## config.mk

```make
export PLATFORM = ihp-sg13g2
export DESIGN_NAME = muller_pipe_tx_bridge_flat
export DESIGN_NICKNAME = d
export VERILOG_FILES = /design/src/rtl/muller_pipe_tx_bridge_if.sv /design/src/rtl/muller_pipe_tx_bridge.sv /design/src/flat_wrapper.sv
export SDC_FILE = /design/constraint.sdc
export NUM_CORES = 1
export LEC_CHECK = 0
export ABC_AREA = 1
export BUFFER_PORTS_ARGS = -buffer_cell sg13g2_buf_2
export CAP_MARGIN = 25
export CORE_MARGIN = 35
export CORE_UTILIZATION = 58
export DETAILED_ROUTE_END_ITERATION = 8
export GPL_TIMING_DRIVEN = 0
export PLACE_DENSITY = 0.92
export SLEW_MARGIN = 10
export SYNTH_ARGS = -nofsm -noshare
export SYNTH_HDL_FRONTEND = slang
export SYNTH_SLANG_ARGS = --single-unit
```

## constraint.sdc

```tcl
create_clock -name clk -period 1.1 [get_ports clk]
set_input_delay 0.11 -clock clk [delete_from_list [all_inputs] [get_ports clk]]
set_output_delay 0.11 -clock clk [all_outputs]
set_load 0.005 [all_outputs]
```

## src/rtl/muller_pipe_tx_bridge_if.sv

```systemverilog
// Stream-in / 4-phase-out signal bundle for the Muller pipeline transmit bridge.
// master = bridge side, slave = upstream producer plus async Muller stage.
interface muller_pipe_tx_bridge_if #(
   parameter int WIDTH = 8,
   parameter int DEPTH = 4
);
   logic [WIDTH-1:0]         in_data;
   logic                     in_valid;
   logic                     in_ready;
   logic [WIDTH-1:0]         data_out;
   logic                     req;
   logic                     ack;
   logic [$clog2(DEPTH):0]   count;
   logic                     busy;

   modport master (
      input  in_data, in_valid, ack,
      output in_ready, data_out, req, count, busy
   );

   modport slave (
      output in_data, in_valid, ack,
      input  in_ready, data_out, req, count, busy
   );
endinterface

```

## src/rtl/muller_pipe_tx_bridge.sv

```systemverilog
// Buffers a valid/ready word stream in a small FIFO and launches each word into a
// Muller C-element pipeline with a return-to-zero req/ack handshake.
module muller_pipe_tx_bridge #(
   parameter int WIDTH       = 8,
   parameter int DEPTH       = 4,
   parameter int SYNC_STAGES = 2
) (
   input  logic                   clk,
   input  logic                   rst,
   muller_pipe_tx_bridge_if.master bus
);
   localparam int PTR_W = $clog2(DEPTH);
   localparam int CNT_W = PTR_W + 1;

   typedef enum logic [1:0] {IDLE, SETUP, REQ_HI, REQ_LO} state_t;

   state_t             state_reg, state_next;
   logic [PTR_W-1:0]   wr_ptr_reg, rd_ptr_reg;
   logic [CNT_W-1:0]   count_reg, count_next;
   logic [WIDTH-1:0]   mem [DEPTH];
   logic [WIDTH-1:0]   data_out_reg;
   logic               req_reg, req_next;
   logic               ack_sync_reg [SYNC_STAGES];
   logic               ack_s;
   logic               in_ready;
   logic               push;
   logic               pop;

   // ack comes from an asynchronous C-element: only the last synchronizer flop is trusted
   always_ff @(posedge clk) begin
      if (rst) ack_sync_reg[0] <= 1'b0;
      else     ack_sync_reg[0] <= bus.ack;
   end

   generate
      for (genvar gi = 1; gi < SYNC_STAGES; gi++) begin : g_ack_sync
         always_ff @(posedge clk) begin
            if (rst) ack_sync_reg[gi] <= 1'b0;
            else     ack_sync_reg[gi] <= ack_sync_reg[gi-1];
         end
      end
   endgenerate

   assign ack_s    = ack_sync_reg[SYNC_STAGES-1];
   assign in_ready = !rst && (count_reg < CNT_W'(DEPTH));
   assign push     = bus.in_valid && in_ready;

   always_ff @(posedge clk) begin
      if (push) mem[wr_ptr_reg] <= bus.in_data;
   end

   always_comb begin
      state_next = state_reg;
      req_next   = req_reg;
      pop        = 1'b0;
      case (state_reg)
         IDLE: begin
            if (count_reg != '0) begin
               pop        = 1'b1;
               state_next = SETUP;
            end
         end
         // one idle cycle lets data_out settle before req can fire the C-element
         SETUP: begin
            req_next   = 1'b1;
            state_next = REQ_HI;
         end
         REQ_HI: begin
            if (ack_s) begin
               req_next   = 1'b0;
               state_next = REQ_LO;
            end
         end
         REQ_LO: begin
            if (!ack_s) state_next = IDLE;
         end
         default: state_next = IDLE;
      endcase
   end

   always_comb begin
      count_next = count_reg;
      case ({push, pop})
         2'b10:   count_next = count_reg + CNT_W'(1);
         2'b01:   count_next = count_reg - CNT_W'(1);
         default: count_next = count_reg;
      endcase
   end

   always_ff @(posedge clk) begin
      if (rst) begin
         state_reg    <= IDLE;
         req_reg      <= 1'b0;
         data_out_reg <= '0;
         count_reg    <= '0;
         wr_ptr_reg   <= '0;
         rd_ptr_reg   <= '0;
      end else begin
         state_reg <= state_next;
         req_reg   <= req_next;
         count_reg <= count_next;
         if (push) wr_ptr_reg <= wr_ptr_reg + PTR_W'(1);
         if (pop) begin
            data_out_reg <= mem[rd_ptr_reg];
            rd_ptr_reg   <= rd_ptr_reg + PTR_W'(1);
         end
      end
   end

   assign bus.in_ready = in_ready;
   assign bus.data_out = data_out_reg;
   assign bus.req      = req_reg;
   assign bus.count    = count_reg;
   assign bus.busy     = (count_reg != '0) || (state_reg != IDLE);
endmodule

```

## src/flat_wrapper.sv

```systemverilog
// flat-port wrapper written by rule: the top's interface ports become plain ports
module muller_pipe_tx_bridge_flat 
#(
   parameter int WIDTH       = 8,
   parameter int DEPTH       = 4,
   parameter int SYNC_STAGES = 2
)
  (clk, rst, bus_in_data, bus_in_valid, bus_ack, bus_in_ready, bus_data_out, bus_req, bus_count, bus_busy);
  muller_pipe_tx_bridge_if #(.WIDTH(WIDTH), .DEPTH(DEPTH)) bus_i ();
  input  logic clk;
  input  logic rst;
  input wire logic [$bits(bus_i.in_data)-1:0] bus_in_data;
  input wire logic [$bits(bus_i.in_valid)-1:0] bus_in_valid;
  input wire logic [$bits(bus_i.ack)-1:0] bus_ack;
  output wire logic [$bits(bus_i.in_ready)-1:0] bus_in_ready;
  output wire logic [$bits(bus_i.data_out)-1:0] bus_data_out;
  output wire logic [$bits(bus_i.req)-1:0] bus_req;
  output wire logic [$bits(bus_i.count)-1:0] bus_count;
  output wire logic [$bits(bus_i.busy)-1:0] bus_busy;
  assign bus_i.in_data = bus_in_data;
  assign bus_i.in_valid = bus_in_valid;
  assign bus_i.ack = bus_ack;
  assign bus_in_ready = bus_i.in_ready;
  assign bus_data_out = bus_i.data_out;
  assign bus_req = bus_i.req;
  assign bus_count = bus_i.count;
  assign bus_busy = bus_i.busy;
  muller_pipe_tx_bridge #(.WIDTH(WIDTH), .DEPTH(DEPTH), .SYNC_STAGES(SYNC_STAGES)) u_core (.clk(clk), .rst(rst), .bus(bus_i));
endmodule
```

### Word level (Yosys, flattened, before mapping)

Memory sizes are Yosys's and may differ from the RTL's. A register that Yosys moved wholly into a read port is not among the register bits.
Cells that the tools add are included.

* word-level logic and storage cells: 49
* memories kept: 2
* RAM bits: 34
* input bits: 12
* output and inout bits: 14
* flip-flop bits (word level): 10

Memories
* u_core.mem: depth 4, width 8, rd ports 1, clocked after Yosys merged registers in 1, write ports 1, RTL line muller_pipe_tx_bridge.sv:20 `logic [WIDTH-1:0] mem [DEPTH];`
* u_core.ack_sync_reg: depth 2, width 1, rd ports 2, clocked after Yosys merged registers in 0, write ports 2, RTL line muller_pipe_tx_bridge.sv:23 `logic ack_sync_reg [SYNC_STAGES];`

* $lt $le $gt $ge: 1
* mux-type cells: 16
* add/sub/neg operators: 4
* reductions and logical operators: 11
* bitwise logic cells: 2
* eq/ne operators: 8

Operator list (count)
* 1-bit two-way mux: 10
* 2-bit case mux with 4 select lines: 1
* 2-bit == test (second input constant): 3
* 2-bit two-way mux: 3
* 3-bit case mux with 2 select lines: 1
* 2-bit nonzero test: 3
* 2-bit by 1-bit adder with 2-bit output (second input constant): 2
* 2-bit by 1-bit == test with 1-bit output (second input constant): 2
* 2-bit by 1-bit inequality test with 1-bit output (second input constant): 2
* 3-bit by 1-bit adder with 3-bit output (second input constant): 1
* 3-bit < comparator (second input constant): 1
* 3-bit AND reduction: 1
* 3-bit nonzero test: 1
* 3-bit by 1-bit subtractor with 3-bit output (second input constant): 1
* 1-bit logical AND: 2
* 2-bit zero test: 1
* 2-bit inequality test (second input constant): 1
* 1-bit OR: 2
* 1-bit case mux with 2 select lines: 1
* 2-bit AND reduction: 1
* 1-bit zero test: 1
* 1-bit logical OR: 1

### Depth between registers and ports, before layout

Gate-level depths: netlist of the first run.

* depth in word-level cells: 5
* mapped depth: 9
* gate-level depth less buffers: 9

### Worst setup path after synthesis of the first run

Ideal clock, no wire load.

* path kind: reg2reg
* start point: register u_core.count_reg[2] (netlist: u_core.bus.count[2])
* end point: memory u_core.mem[0][0]
* stages on the path, launching flop included: 8
* data required time: 0.974 ns
* slack: 0.200 ns
* data arrival time: 0.774 ns
* clock period less this slack: 0.900 ns
* library setup time: 0.126 ns
* cell sequence: dfrbpq_1 nor2_2 nand2_2 inv_1 nand3_1 buf_4 buf_8 o21ai_1

* longest elaborated chain between the ends: 5

RTL lines
* from (decl): RTL line muller_pipe_tx_bridge.sv:19 `logic [CNT_W-1:0] count_reg, count_next;`
* from (signal assigned): RTL line muller_pipe_tx_bridge.sv:101 `count_reg <= count_next;`
* 3-bit < comparator: RTL line muller_pipe_tx_bridge.sv:45 `assign in_ready = !rst && (count_reg < CNT_W'(DEPTH));`
* 1-bit logical AND: RTL line muller_pipe_tx_bridge.sv:45
* named net bus_in_ready: RTL line flat_wrapper.sv:15 `output wire logic [$bits(bus_i.in_ready)-1:0] bus_in_ready;`
* 1-bit logical AND: RTL line muller_pipe_tx_bridge.sv:46 `assign push = bus.in_valid && in_ready;`
* 1-bit two-way mux: RTL line muller_pipe_tx_bridge.sv:49 `if (push) mem[wr_ptr_reg] <= bus.in_data;`
* 1-bit two-way mux (not written as such): RTL line muller_pipe_tx_bridge.sv:49
* to (decl): RTL line muller_pipe_tx_bridge.sv:20

The timed path passes the listed nets, and every way through them passes these cells.

### Final worst setup path of the first run

* start point: register u_core.count_reg[2] (netlist: u_core.bus.count[2])
* end point: register u_core.count_reg[2] (netlist: u_core.bus.count[2])

* longest elaborated chain between the ends: 5

RTL lines
* 3-bit < comparator / 3-bit nonzero test (equally long branches): RTL line muller_pipe_tx_bridge.sv:45, muller_pipe_tx_bridge.sv:58
* 1-bit logical AND / 1-bit two-way mux (equally long branches): RTL line muller_pipe_tx_bridge.sv:45, muller_pipe_tx_bridge.sv:58
* 1-bit logical AND / 1-bit two-way mux (equally long branches): RTL line muller_pipe_tx_bridge.sv:46, muller_pipe_tx_bridge.sv:56
* 2-bit by 1-bit == test with 1-bit output / 2-bit == test (equally long branches): RTL line muller_pipe_tx_bridge.sv:83 `case ({push, pop})`
* 3-bit case mux with 2 select lines / 2-bit nonzero test (equally long branches)

Parallel ways exist; a longest one is shown, timed or not.
A chain may end at the register's enable or synchronous reset.

==> results of run 1 <==
-- cells by family after synthesis --
| kind of cell | after synthesis | synth area share [%] |
|---|---|---|
| AOI/OAI and AO/OA | 74 | 15.6 |
| buffers and inverters | 41 | 7.57 |
| DFF | 52 | 58.1 |
| muxes | 9 | 3.72 |
| other | 1 | 0.165 |
| and+or+nand+nor | 78 | 14.8 |
-- worst min-delay path by stage --
stage	startpoint	cells past startpoint	end
after global routing	bus_ack	2	u_core.ack_sync_reg[0]
after global placement	u_core.ack_sync_reg[0]	1	u_core.ack_sync_reg[1]
after detailed placement	u_core.ack_sync_reg[0]	1	u_core.ack_sync_reg[1]
final	bus_ack	2	u_core.ack_sync_reg[0]
after CTS	bus_ack	2	u_core.ack_sync_reg[0]
after floorplan	bus_ack	1	u_core.ack_sync_reg[0]
-- cell usage after synthesis, drive strengths merged --
master,n
dfrbpq,52
nand2,46
o21ai,43
inv,28
a21oi,23
buf,13
mux2,9
a22oi,8
nand2b,8
nor2,8
nand3,6
nor3,6
nor2b,2
nand3b,1
nand4,1
tiehi,1
-- report_power, final --
| group | switching [uW] | internal, uW |
|---|---|---|
| clock | 404 | 313 |
| combinational | 834 | 699 |
| sequential | 149 | 3120 |
| total | 1390 | 4140 |
-- layout make-up --
| class | instances | area (sq um) |
|---|---|---|
| Tie cell | 52 | 377 |
| Timing Repair Buffer | 56 | 517 |
| Sequential cell | 52 | 2550 |
| Fill cell | 295 | 1810 |
| Clock buffer | 9 | 131 |
| Buffer | 12 | 154 |
| Multi-Input combinational cell | 161 | 1500 |
| Clock inverter | 4 | 21.8 |
| Inverter | 28 | 163 |
-- layer usage --
layer	vias to the layer above	wire, microns	track usage [%]
Metal1	1073	-	-
Metal2	910	4380	11.1
Metal4	2	371	0
Metal5	-	12	0
Metal3	59	3620	7.09
-- stage by stage --
| stage | total power, uW | hold WS [ns] | instances | setup slack [ns] |
|---|---|---|---|---|
| 2_1_floorplan | 4200 | 0.200 | 306 | 0.200 |
| 3_3_place_gp | 4550 | 0.248 | 331 | 0.0792 |
| 3_5_place_dp | 4660 | 0.248 | 342 | -0.192 |
| 4_1_cts | 5410 | 0.0159 | 359 | 0.0118 |
| 5_1_grt | 5780 | 0.00596 | 374 | -0.0579 |
| 6_report | 5520 | 0.0288 | 374 | 0.0401 |
-- worst max-delay path, stage by stage (launching register included) --
cell	delay [ns]
sg13g2_dfrbpq_2	0.22
sg13g2_nor2_2	0.05
sg13g2_nand2_2	0.06
sg13g2_buf_1	0.08
sg13g2_buf_1	0.08
sg13g2_nand3_1	0.15
sg13g2_nand2_2	0.07
sg13g2_inv_1	0.05
sg13g2_nor2_1	0.06
sg13g2_nand3_1	0.09
sg13g2_nand2_1	0.04
-- cell usage in the layout (no fill, tap or decap) --
cell	Yosys	layout
sg13g2_nor2_1	4	4
sg13g2_dfrbpq_2	0	1
sg13g2_nor3_1	6	6
sg13g2_a22oi_1	8	8
sg13g2_nand4_1	1	1
sg13g2_buf_8	3	4
sg13g2_nand2_2	6	7
sg13g2_nand2_1	40	39
sg13g2_nand3_1	6	6
sg13g2_tiehi	1	52
sg13g2_buf_2	3	30
sg13g2_nor2_2	4	4
sg13g2_buf_4	4	17
sg13g2_dfrbpq_1	52	51
sg13g2_o21ai_1	43	43
sg13g2_a21oi_1	23	23
sg13g2_nand2b_1	8	8
sg13g2_nor2b_1	2	2
sg13g2_inv_1	27	30
sg13g2_buf_1	3	26
sg13g2_mux2_1	9	9
sg13g2_inv_4	0	2
sg13g2_nand3b_1	1	1
-- what timing repair did --
item / 4_1_cts / 5_1_grt
setup endpoints to repair: 33 / 29
setup buffers: 4 / 16
gates resized for setup: 12 / 9
hold buffers: 0 / 0
pin swaps: 3 / 9
==> results.md, run 1 <==
- The H-tree depth is 3.
- The first-pass GRT wire length is 12,300 microns.
- From left edge to right edge, the die measures 157 microns.
- The total number of vias is 2,044.
- The wire-length estimate of the detail-placed layout is 6070 microns.
- The first detailed-routing pass took 5 iterations.
- By startpoint and endpoint, the worst setup path is classified as reg -> reg.
- The routed design has 8380 microns of wire.
- CTS saw 52 sinks.
- The time the final worst path needs with I/O delays and setup is 1.06 ns.
- The worst setup path startpoint is u_core.bus.count[2].
- CTS placed an instance of sg13g2_buf_4 at the clock tree root.
- In this run, synthesis produced a sequential element count of 52.
- For this run, the top clock speed supported by timing is 0.943 GHz.
- In this run the biggest area consumer among cell types represents 58.1% of the synthesized area.
- The final count of negative-setup-slack endpoints is 0.
- Setup repair after global routing could not meet its margin everywhere.
- The area growth from synthesis to layout is 23.5%.
- For the pin with the worst max-slew slack, the measured transition is 0.193 ns.
- The endpoint of the lowest-slack register-to-register path is u_core.bus.count[2].
- The flow inserted 0 tap cells.
- Once detail routing completed, the nets flagged for antenna violations numbered 0.
- After routing the design area is 5420 sq um.
- TritonCTS built the clock tree.
- The critical path capture point is u_core.bus.count[2].
- The depth of the most critical reg-to-reg path is 10.
- Clock tree synthesis inserted a total of 9 buffers.
- The floorplan step defined a die boundary enclosing 24,600 sq um.
- The count of pins on the block boundary is 26.
- The total global-route track usage is 4.45%.
- The number of max-cap violations is 0.
- For this run, the register share of the synthesized area comes to 58.1%.
- The number of instances in the synthesized netlist is 255.
- The antenna cell count is 0.
- The clock transition time at the flip-flop clock pins of the worst setup and hold paths is 0.05 ns.
- In this run the cell area of the synthesized design comes to 4390 sq um.
- Power spread over the standard cell area amounts to 1020 nW/um^2.
- The total area inside the core boundary comes to 7220 sq um.
- The setup slack on the worst flop-to-flop path is 0.04 ns.
- The maximum fanout encountered on the critical timing path is 6.
- The fraction of layout cells with a size suffix above 1 is 17.4%.
- The final core area utilization is 75.0%.
- In the post-synthesis netlist, the biggest area contributors are sg13g2_dfrbpq_1 (58%), sg13g2_o21ai_1 (8.9%), sg13g2_nand2_1 (6.6%), sg13g2_a21oi_1 (4.8%), sg13g2_mux2_1 (3.7%).
- The class of the tightest hold or removal check is in -> reg.
- The clock insertion delay at the later pin of the skew report is 0.23 ns.
- The maximum number of buffers from clock root to sink is 2.
- Summing all placed instances gives a cell area of 5060 sq um.
- The flow ran to the end, and the final reports show no timing, DRC or antenna violations.
- The number of global-route vias before repair is 1,974.
- The remaining global-route overflow is 0.
- The synthesized area divided by synthesized cell count is 17.2 sq um.
- The final critical-path share of the clock period is 96.4%.
- For this run, design rule violations remaining after detail routing come to 0.
- The largest net degree at the start of global routing is 9.
- Data on the critical path is required at its endpoint by 1.21 ns.
- The routed via count divided by cell count is 5.47.
- The register with the most flip-flops in the layout has 32 of them.
- The worst-case vdd ir drop is 6.96 mV.
- The number of failing hold endpoints at the final stage came to 0.
- The worst pin sits at a relative slew slack of 92.3%.
- The startpoint identified for the worst register-to-register timing path is u_core.bus.count[2].
- Routability-driven placement finished with a final weighted congestion of 0.497.
- The type of origin of the critical path is a register.
- The number of pins exceeding their max-slew limit in the final report came to 0.
- For this run, the post-layout net count is 384.
- After detailed routing, the average wire length per cell comes to 22.4 microns.
- The worst-case clock skew is 0.00396 ns.
- For the final routed database, the setup TNS stands at 0 ns.
- The biggest area contributor in the post-synthesis netlist is sg13g2_dfrbpq_1.
- For this configuration, the core starts out at a cell density of 60.7%.
- The number of port buffers is 25.
- The synthesized netlist contains 22 unique library cells.
- The number of max-fanout violations in the final report is 0.
- The number of antenna violations at the first check in global routing is 0.
- The number of DRC markers after the initial detailed-route iteration is 146.
- The row count is 22.
- The data arrival at the endpoint of the critical path is 1.17 ns.
- Measured along the y axis, the die boundary spans 157 microns.
- The count of warnings emitted by yosys is 1.
- The kind of capture point of the worst setup path is a register.
- Summed over all cells, the static leakage comes to 0.149 uW.
(Power assumes the default switching activity.)
==> run 2, diff against run 1 <==
- CORE_UTILIZATION: 58 -> 52
- PLACE_DENSITY: 0.92 -> 0.88
- clock period: 1.1 -> 0.9 ns (I/O delays scaled with it)
==> results.md, run 2 (synthesis results as in run 1) <==
- After detailed routing, the average wire length per cell comes to 24.4 microns.
- Once routing completed, OpenROAD measured the worst setup slack at -0.201 ns.
- The design area is 5830 sq um.
- For the worst setup path, the data required time is 1.02 ns.
- The floorplan has 23 rows.
- The maximum fanout encountered on the critical timing path is 3.
- For this run, the post-layout net count is 395.
- The largest net degree at the start of global routing is 9.
- The static leakage power is 0.183 uW.
- The detail route stage leaves a number of antenna-violating nets equal to 0.
- The run finished, with violations left.
- The buffer type at the clock tree root is sg13g2_buf_4.
- Measured on the finished design, the core utilization comes to 73.1%.
- In the routed design, unresolved DRC markers number 0.
- The clock transition time at the flip-flop clock pins of the worst setup and hold paths is 0.05 ns.
- The number of clock sinks is 52.
- The worst-case vdd ir drop is 13.5 mV.
- The min-delay analysis places its worst path in the category in -> reg.
- The total global-route track usage is 4.58%.
- The final wirelength is 9400 microns.
- Together, buffers and inverters on the worst path number 3.
- Data on the critical path arrives at its endpoint at 1.22 ns.
- The number of failing hold endpoints at the final stage is 0.
- The signal on the critical path passes through nor2_2, nand2_2, buf_2, buf_2, nand3_1, nand2_2, buf_1, o21ai_1, a21oi_1.
- Routability-driven placement finished with a final weighted congestion of 0.483.
- The initial utilization of the core area, before any placement, comes to 55.0%.
- In this run the horizontal extent of the chip is 162 microns.
- The worst-case clock skew is 0.00538 ns.
- In this run, the number of DRC markers left after iteration 0 of detailed routing was 178.
- The slowest library cell on the worst path is sg13g2_dfrbpq_2.
- Measured against its own limit, the worst slew margin works out to 92.7%.
- Based on the critical path, the design can be clocked at up to 0.908 GHz.
- The final setup TNS is -3.83 ns.
- The number of buffers inserted during clock tree synthesis is 9.
- The worst path uses 122% of the clock period.
- On the final layout, the worst hold slack is 0.0889 ns.
- The worst setup path is launched from a register.
- The routed via count divided by cell count is 5.54.
- The power density over the cells is 1220 nW/um^2.
- The number of antenna violations at the first check in global routing is 0.
- The fill cell instance count of the final layout is 311.
- Setup repair after global routing could not meet its margin everywhere.
- The antenna cell count is 0.
- The post-route non-filler standard cell count is 385.
- The number of global-route vias before repair is 2,120.
- The placement-stage cell area is 5070 sq um.
- The first global-routing pass estimated 13,500 microns of wire.
- The flow inserted 0 tap cells.
- The multi-input gate area in the final layout is 1530 sq um.
- The area growth from synthesis to layout is 32.9%.
- The class of the most critical setup path is reg -> reg.
- The die area is 26,200 sq um.
- The final count of negative-setup-slack endpoints is 43.
- For this run, the slowest stage of the critical path takes 0.21 ns.
- The flip-flop count of the largest register after layout is 32.
- Summed over all layers, the global routing overflow is 0.
- During I/O placement, the number of pins put on the boundary was 26.
- The number of pins exceeding their max-slew limit in the final report is 0.
- The H-tree depth is 3.
- The most frequent standard cell in the layout excluding fill and tap cells is sg13g2_tiehi.
- The library cells used most frequently in the layout, excluding fill and tap cells, are sg13g2_tiehi (52), sg13g2_dfrbpq_1 (47), sg13g2_o21ai_1 (43).
- Cells with a size suffix above 1 make up 23.6% of the layout.
- Once placement completed, the tool counted placed cells totaling 342.
- The clock insertion delay at the later pin of the skew report is 0.23 ns.
- The actual transition at the worst max-transition pin is 0.184 ns.
- The number of max-cap violations is 0.
- From bottom edge to top edge, the die measures 162 microns.
- The cell family contributing the most delay on the critical path is simple AND/OR/NAND/NOR gates.
- The first-pass iteration count of the detailed router is 4.
- The final reports fail on setup timing.
- During placement, the flow inserted port buffers numbering 25.
- The number of max-fanout violations in the final report came to 0.
- The detailed router placed 2,134 vias in this run.
- The register area is 2560 sq um.
- The core outline area is 7970 sq um.
- The time the final worst path needs with I/O delays and setup is 1.10 ns.
- TritonCTS built the clock tree.
- The HPWL after detailed placement is 6270 microns.
- The kind of capture point of the worst setup path is a register.
- The maximum number of buffers from clock root to sink is 2.
run 2: final timing paths:
path | from | cells past startpoint | slack [ns] | endpoint
min reg2reg | u_core.ack_sync_reg[0] | 1 | 0.26 | u_core.ack_sync_reg[1]
max reg2reg | u_core.bus.count[2] | 9 | -0.20 | u_core.bus.count[0]
max | u_core.bus.count[2] | 9 | -0.20 | u_core.bus.count[0]
min | bus_in_data[0] | 3 | 0.09 | u_core.mem[2][0]
run 2: repair_timing:
item / 4_1_cts / 5_1_grt
endpoints found under the hold margin: 0 / 1
hold buffers: 0 / 1
pin swaps: 17 / 15
endpoints found under the setup margin: 46 / 48
setup buffers: 29 / 7
resized for setup: 47 / 16
run 2: tightest hold or removal path, stage by stage:
cell            delay [ns]
sg13g2_buf_2          0.06
sg13g2_inv_1          0.07
sg13g2_o21ai_1        0.07
run 2: per-layer routing:
layer   vias to the layer above  GRT usage, %  wire length, microns
Metal5                        -             0                     0
Metal4                        0        0.0844                   370
Metal3                       75          7.42                  4150
Metal2                      962          11.2                  4880
Metal1                     1097             -                     -
run 2: where the power goes:
part	internal, uW	total (uW)	switching (uW)
logic	1090	2190	1100
clock network	382	873	491
registers	3830	4050	213
total	5310	7110	1800
run 2: cell type report:
type                       count  area share [%]
buffer                        11            3.30
clock buffer                   9            2.24
clock inverter                 4           0.373
inverter                      28            2.86
multi-input combinational    161            26.2
sequential                    52            43.9
tie                           52            6.47
timing repair buffer          68            14.7
run 2: through the flow:
step / setup WS, ns / power (uW)
floorplan: 0.0176 / 5140
global placement: -0.144 / 5570
detailed placement: -0.439 / 5710
CTS: -0.101 / 6940
global route: -0.225 / 7430
finish: -0.201 / 7110
==> run 3, diff against run 2 <==
- CORE_MARGIN: 35 -> 22
- CORE_UTILIZATION: 52 -> 47
- PLACE_DENSITY: 0.88 -> 0.82
==> results.md, run 3 (synthesis results as in run 1) <==
- The number of antenna violations at the first check in global routing was 0.
- Traced cell by cell, the critical path runs through nor2_2, nand2_2, buf_2, nand3_1, nand2_2, inv_2, nor2_1, nand3_1, nand2_1.
- The number of failing hold endpoints at the final stage was 0.
- The run finished, with violations left.
- The number of max-fanout violations in the final report is 0.
- The routed via count divided by cell count is 5.58.
- Global routing used 6.05% of the available tracks.
- The remaining global-route overflow is 0.
- At the end of the flow the core is filled with cells to 65.1%.
- The power density over the cells is 1270 nW/um^2.
- The HPWL after detailed placement is 5830 microns.
- The share of total power in the clock network is 11.8%.
- Dividing the detail-routed wire length by the instance count gives 24.0 microns.
- The internal portion of the total power is 5580 uW.
- The remaining antenna violation count after routing is 0.
- The class of the tightest hold or removal check is in -> reg.
- Before antenna repair, the detailed router went through 4 iterations.
- The die covers 19,800 sq um.
- The cell depth of the worst hold path is 3.
- The final wirelength is 9330 microns.
- The H-tree depth is 3.
- After layout, the worst path uses 116% of the clock period.
- The area growth from synthesis to layout is 35.2%.
- The buffer type at the clock tree root is sg13g2_buf_4.
- The number of pins exceeding their max-slew limit in the final report was 0.
- Pin placement for this block handled 26 I/O pins.
- The die extent in y is 141 microns.
- Of the total power, combinational logic draws 34.6%.
- The kind of cell adding the most delay to the critical path is simple AND/OR/NAND/NOR gates.
- The flip-flop count of the largest register after layout is 32.
- The finished layout holds 388 standard cells, fillers aside.
- In this run switching power makes up 26.1% of total power.
- The antenna cell count is 0.
- The critical path is of the reg -> reg type.
- The clock drives 52 sinks.
- STA puts the critical path data required time at 1.02 ns.
- In the layout the commonest cells are sg13g2_tiehi (52), sg13g2_dfrbpq_1 (46), sg13g2_o21ai_1 (43).
- The time the final worst path needs with I/O delays and setup is 1.05 ns.
- The final count of negative-setup-slack endpoints is 44.
- The detailed router finished its first iteration with 206 violations.
- The clock transition time at the flip-flop clock pins of the worst setup and hold paths is 0.05 ns.
- In this run the tightest slew margin relative to its limit is 92.6%.
- The worst-case IR drop observed on VDD is 9.25 mV.
- In this run the core area contains 25 standard-cell rows.
- Together, buffers and inverters on the worst path number 2.
- The final reports fail on setup timing.
- The slowest library cell on the worst path is sg13g2_dfrbpq_2.
- Setup repair after global routing could not meet its margin everywhere.
- Counting cells, the worst reg-to-reg path comes to 9.
- The first-pass GRT wire length is 13,100 microns.
- The chip width is 141 microns.
- The routed layout has 2,164 vias.
- In this run the static leakage power is 0.248 uW.
- During placement, the flow inserted port buffers numbering 25.
- The portion of total power attributed to sequential cells is 53.5%.
- The worst setup path is captured at a register.
- On the worst path, the slowest cell contributes a delay of 0.21 ns.
- Setup slack on the critical path of the routed design comes to -0.148 ns.
- At the worst endpoint, the arrival time is 1.17 ns.
- The sum of internal, switching and leakage power is 7550 uW.
- For the pin with the worst max-slew slack, the measured transition is 0.187 ns.
- For this run, the top clock speed supported by timing is 0.954 GHz.
- The cell count after placement is 342.
- The filler cells instantiated in the layout total 410.
- The worst-case clock skew is 0.00527 ns.
- The clock insertion delay at the later pin of the skew report is 0.23 ns.
- The clock passes through at most 2 buffers.
- The most frequent standard cell in the layout excluding fill and tap cells is sg13g2_tiehi.
- For this run, design rule violations remaining after detail routing come to 0.
- The final-stage net count is 398.
- Entering global routing, the biggest net connects 9 pins.
- Hold timing on the final database bottoms out at a slack of 0.0859 ns.
- The number of global-route vias before repair came to 2,083.
- The post-route netlist has 25.5% of its cells at a drive strength greater than 1.
- The total net switching power is 1970 uW.
- TritonCTS built the clock tree.
- The final weighted congestion in routability-driven placement is 0.487.
- Counting buffers and inverters, the worst setup path is 9 cells deep.
- STA classifies the critical path startpoint as a register.
- The flow inserted 0 tap cells.
- Along the worst path, the maximum fanout reaches 4.
- The core outline area is 9120 sq um.
- The starting density of the core is 48.1%.
- Across the run, the number of max-cap violations was 0.
- Buffers inserted during clock tree synthesis total 9.
==> run 3: cell types whose count changed in the layout (fill, tap and decap cells not counted), moves of 2 or more <==
cell / change
sg13g2_nor3_1: -2
sg13g2_buf_8: +2
sg13g2_nor3_2: +2
sg13g2_a21oi_2: +2
sg13g2_buf_2: +4
sg13g2_buf_4: -3
sg13g2_a21oi_1: -2
==> run 3: power groups by stage <==
stage               registers (uW)  clock network [uW]  logic [uW]
global route                  4070                 971        2800
CTS                           4030                 896        1970
floorplan                     4010                   0        1130
detailed placement            4050                   0        1640
finish                        4040                 894        2620
global placement              4030                   0        1530
==> run 3: area by class of cell <==
cell class / instances / area (sq um) / share of cell area (%)
inverter: 28 / 165 / 2.78
tie: 52 / 377 / 6.36
clock buffer: 9 / 131 / 2.20
multi-input combinational: 161 / 1550 / 26.2
buffer: 11 / 194 / 3.27
timing repair buffer: 71 / 931 / 15.7
clock inverter: 4 / 21.8 / 0.367
sequential: 52 / 2560 / 43.1
==> run 3: timing repair <==
item | CTS | global route
cloned | 0 | 0
endpoints found under the setup margin | 46 | 46
hold buffers | 1 | 0
gates resized for setup | 45 | 30
setup buffers | 25 | 10
pin swaps | 16 | 19
endpoints found under the hold margin | 1 | 0
==> run 3: final timing paths <==
path / startpoint / to / slack, ns
hold reg to reg: u_core.ack_sync_reg[0] / u_core.ack_sync_reg[1] / 0.26
hold / removal: bus_in_data[7] / u_core.mem[3][7] / 0.09
setup reg to reg: u_core.bus.count[2] / u_core.bus.count[2] / -0.15
setup / recovery: u_core.bus.count[2] / u_core.bus.count[2] / -0.15
==> run 3: per-stage QoR <==
stage                     setup TNS (ns)  setup slack [ns]  area (sq um)
after floorplan                        0            0.0176          4760
after CTS                          -2.16           -0.0833          5690
after global routing               -6.03            -0.206          5930
final                              -3.32            -0.148          5930
after detailed placement          -11.26            -0.437          5070
after global placement             -2.73            -0.148          4990
==> run 3: metal layers <==
metal / share of wire, % / up-vias / global-route usage (%) / routed length [microns]
Metal2: 54 / 989 / 15.6 / 4990
Metal4: 5.8 / 0 / 0.0477 / 538
Metal1: - / 1100 / - / -
Metal5: 0 / - / 0 / 0
Metal3: 41 / 75 / 9.36 / 3800
==> run 3: worst register-to-register path: cells and delay by family, from the launching register on <==
kind / cells / stage delay, ns
simple gates: 7 / 0.58
buf+inv: 2 / 0.14
flops: 1 / 0.21
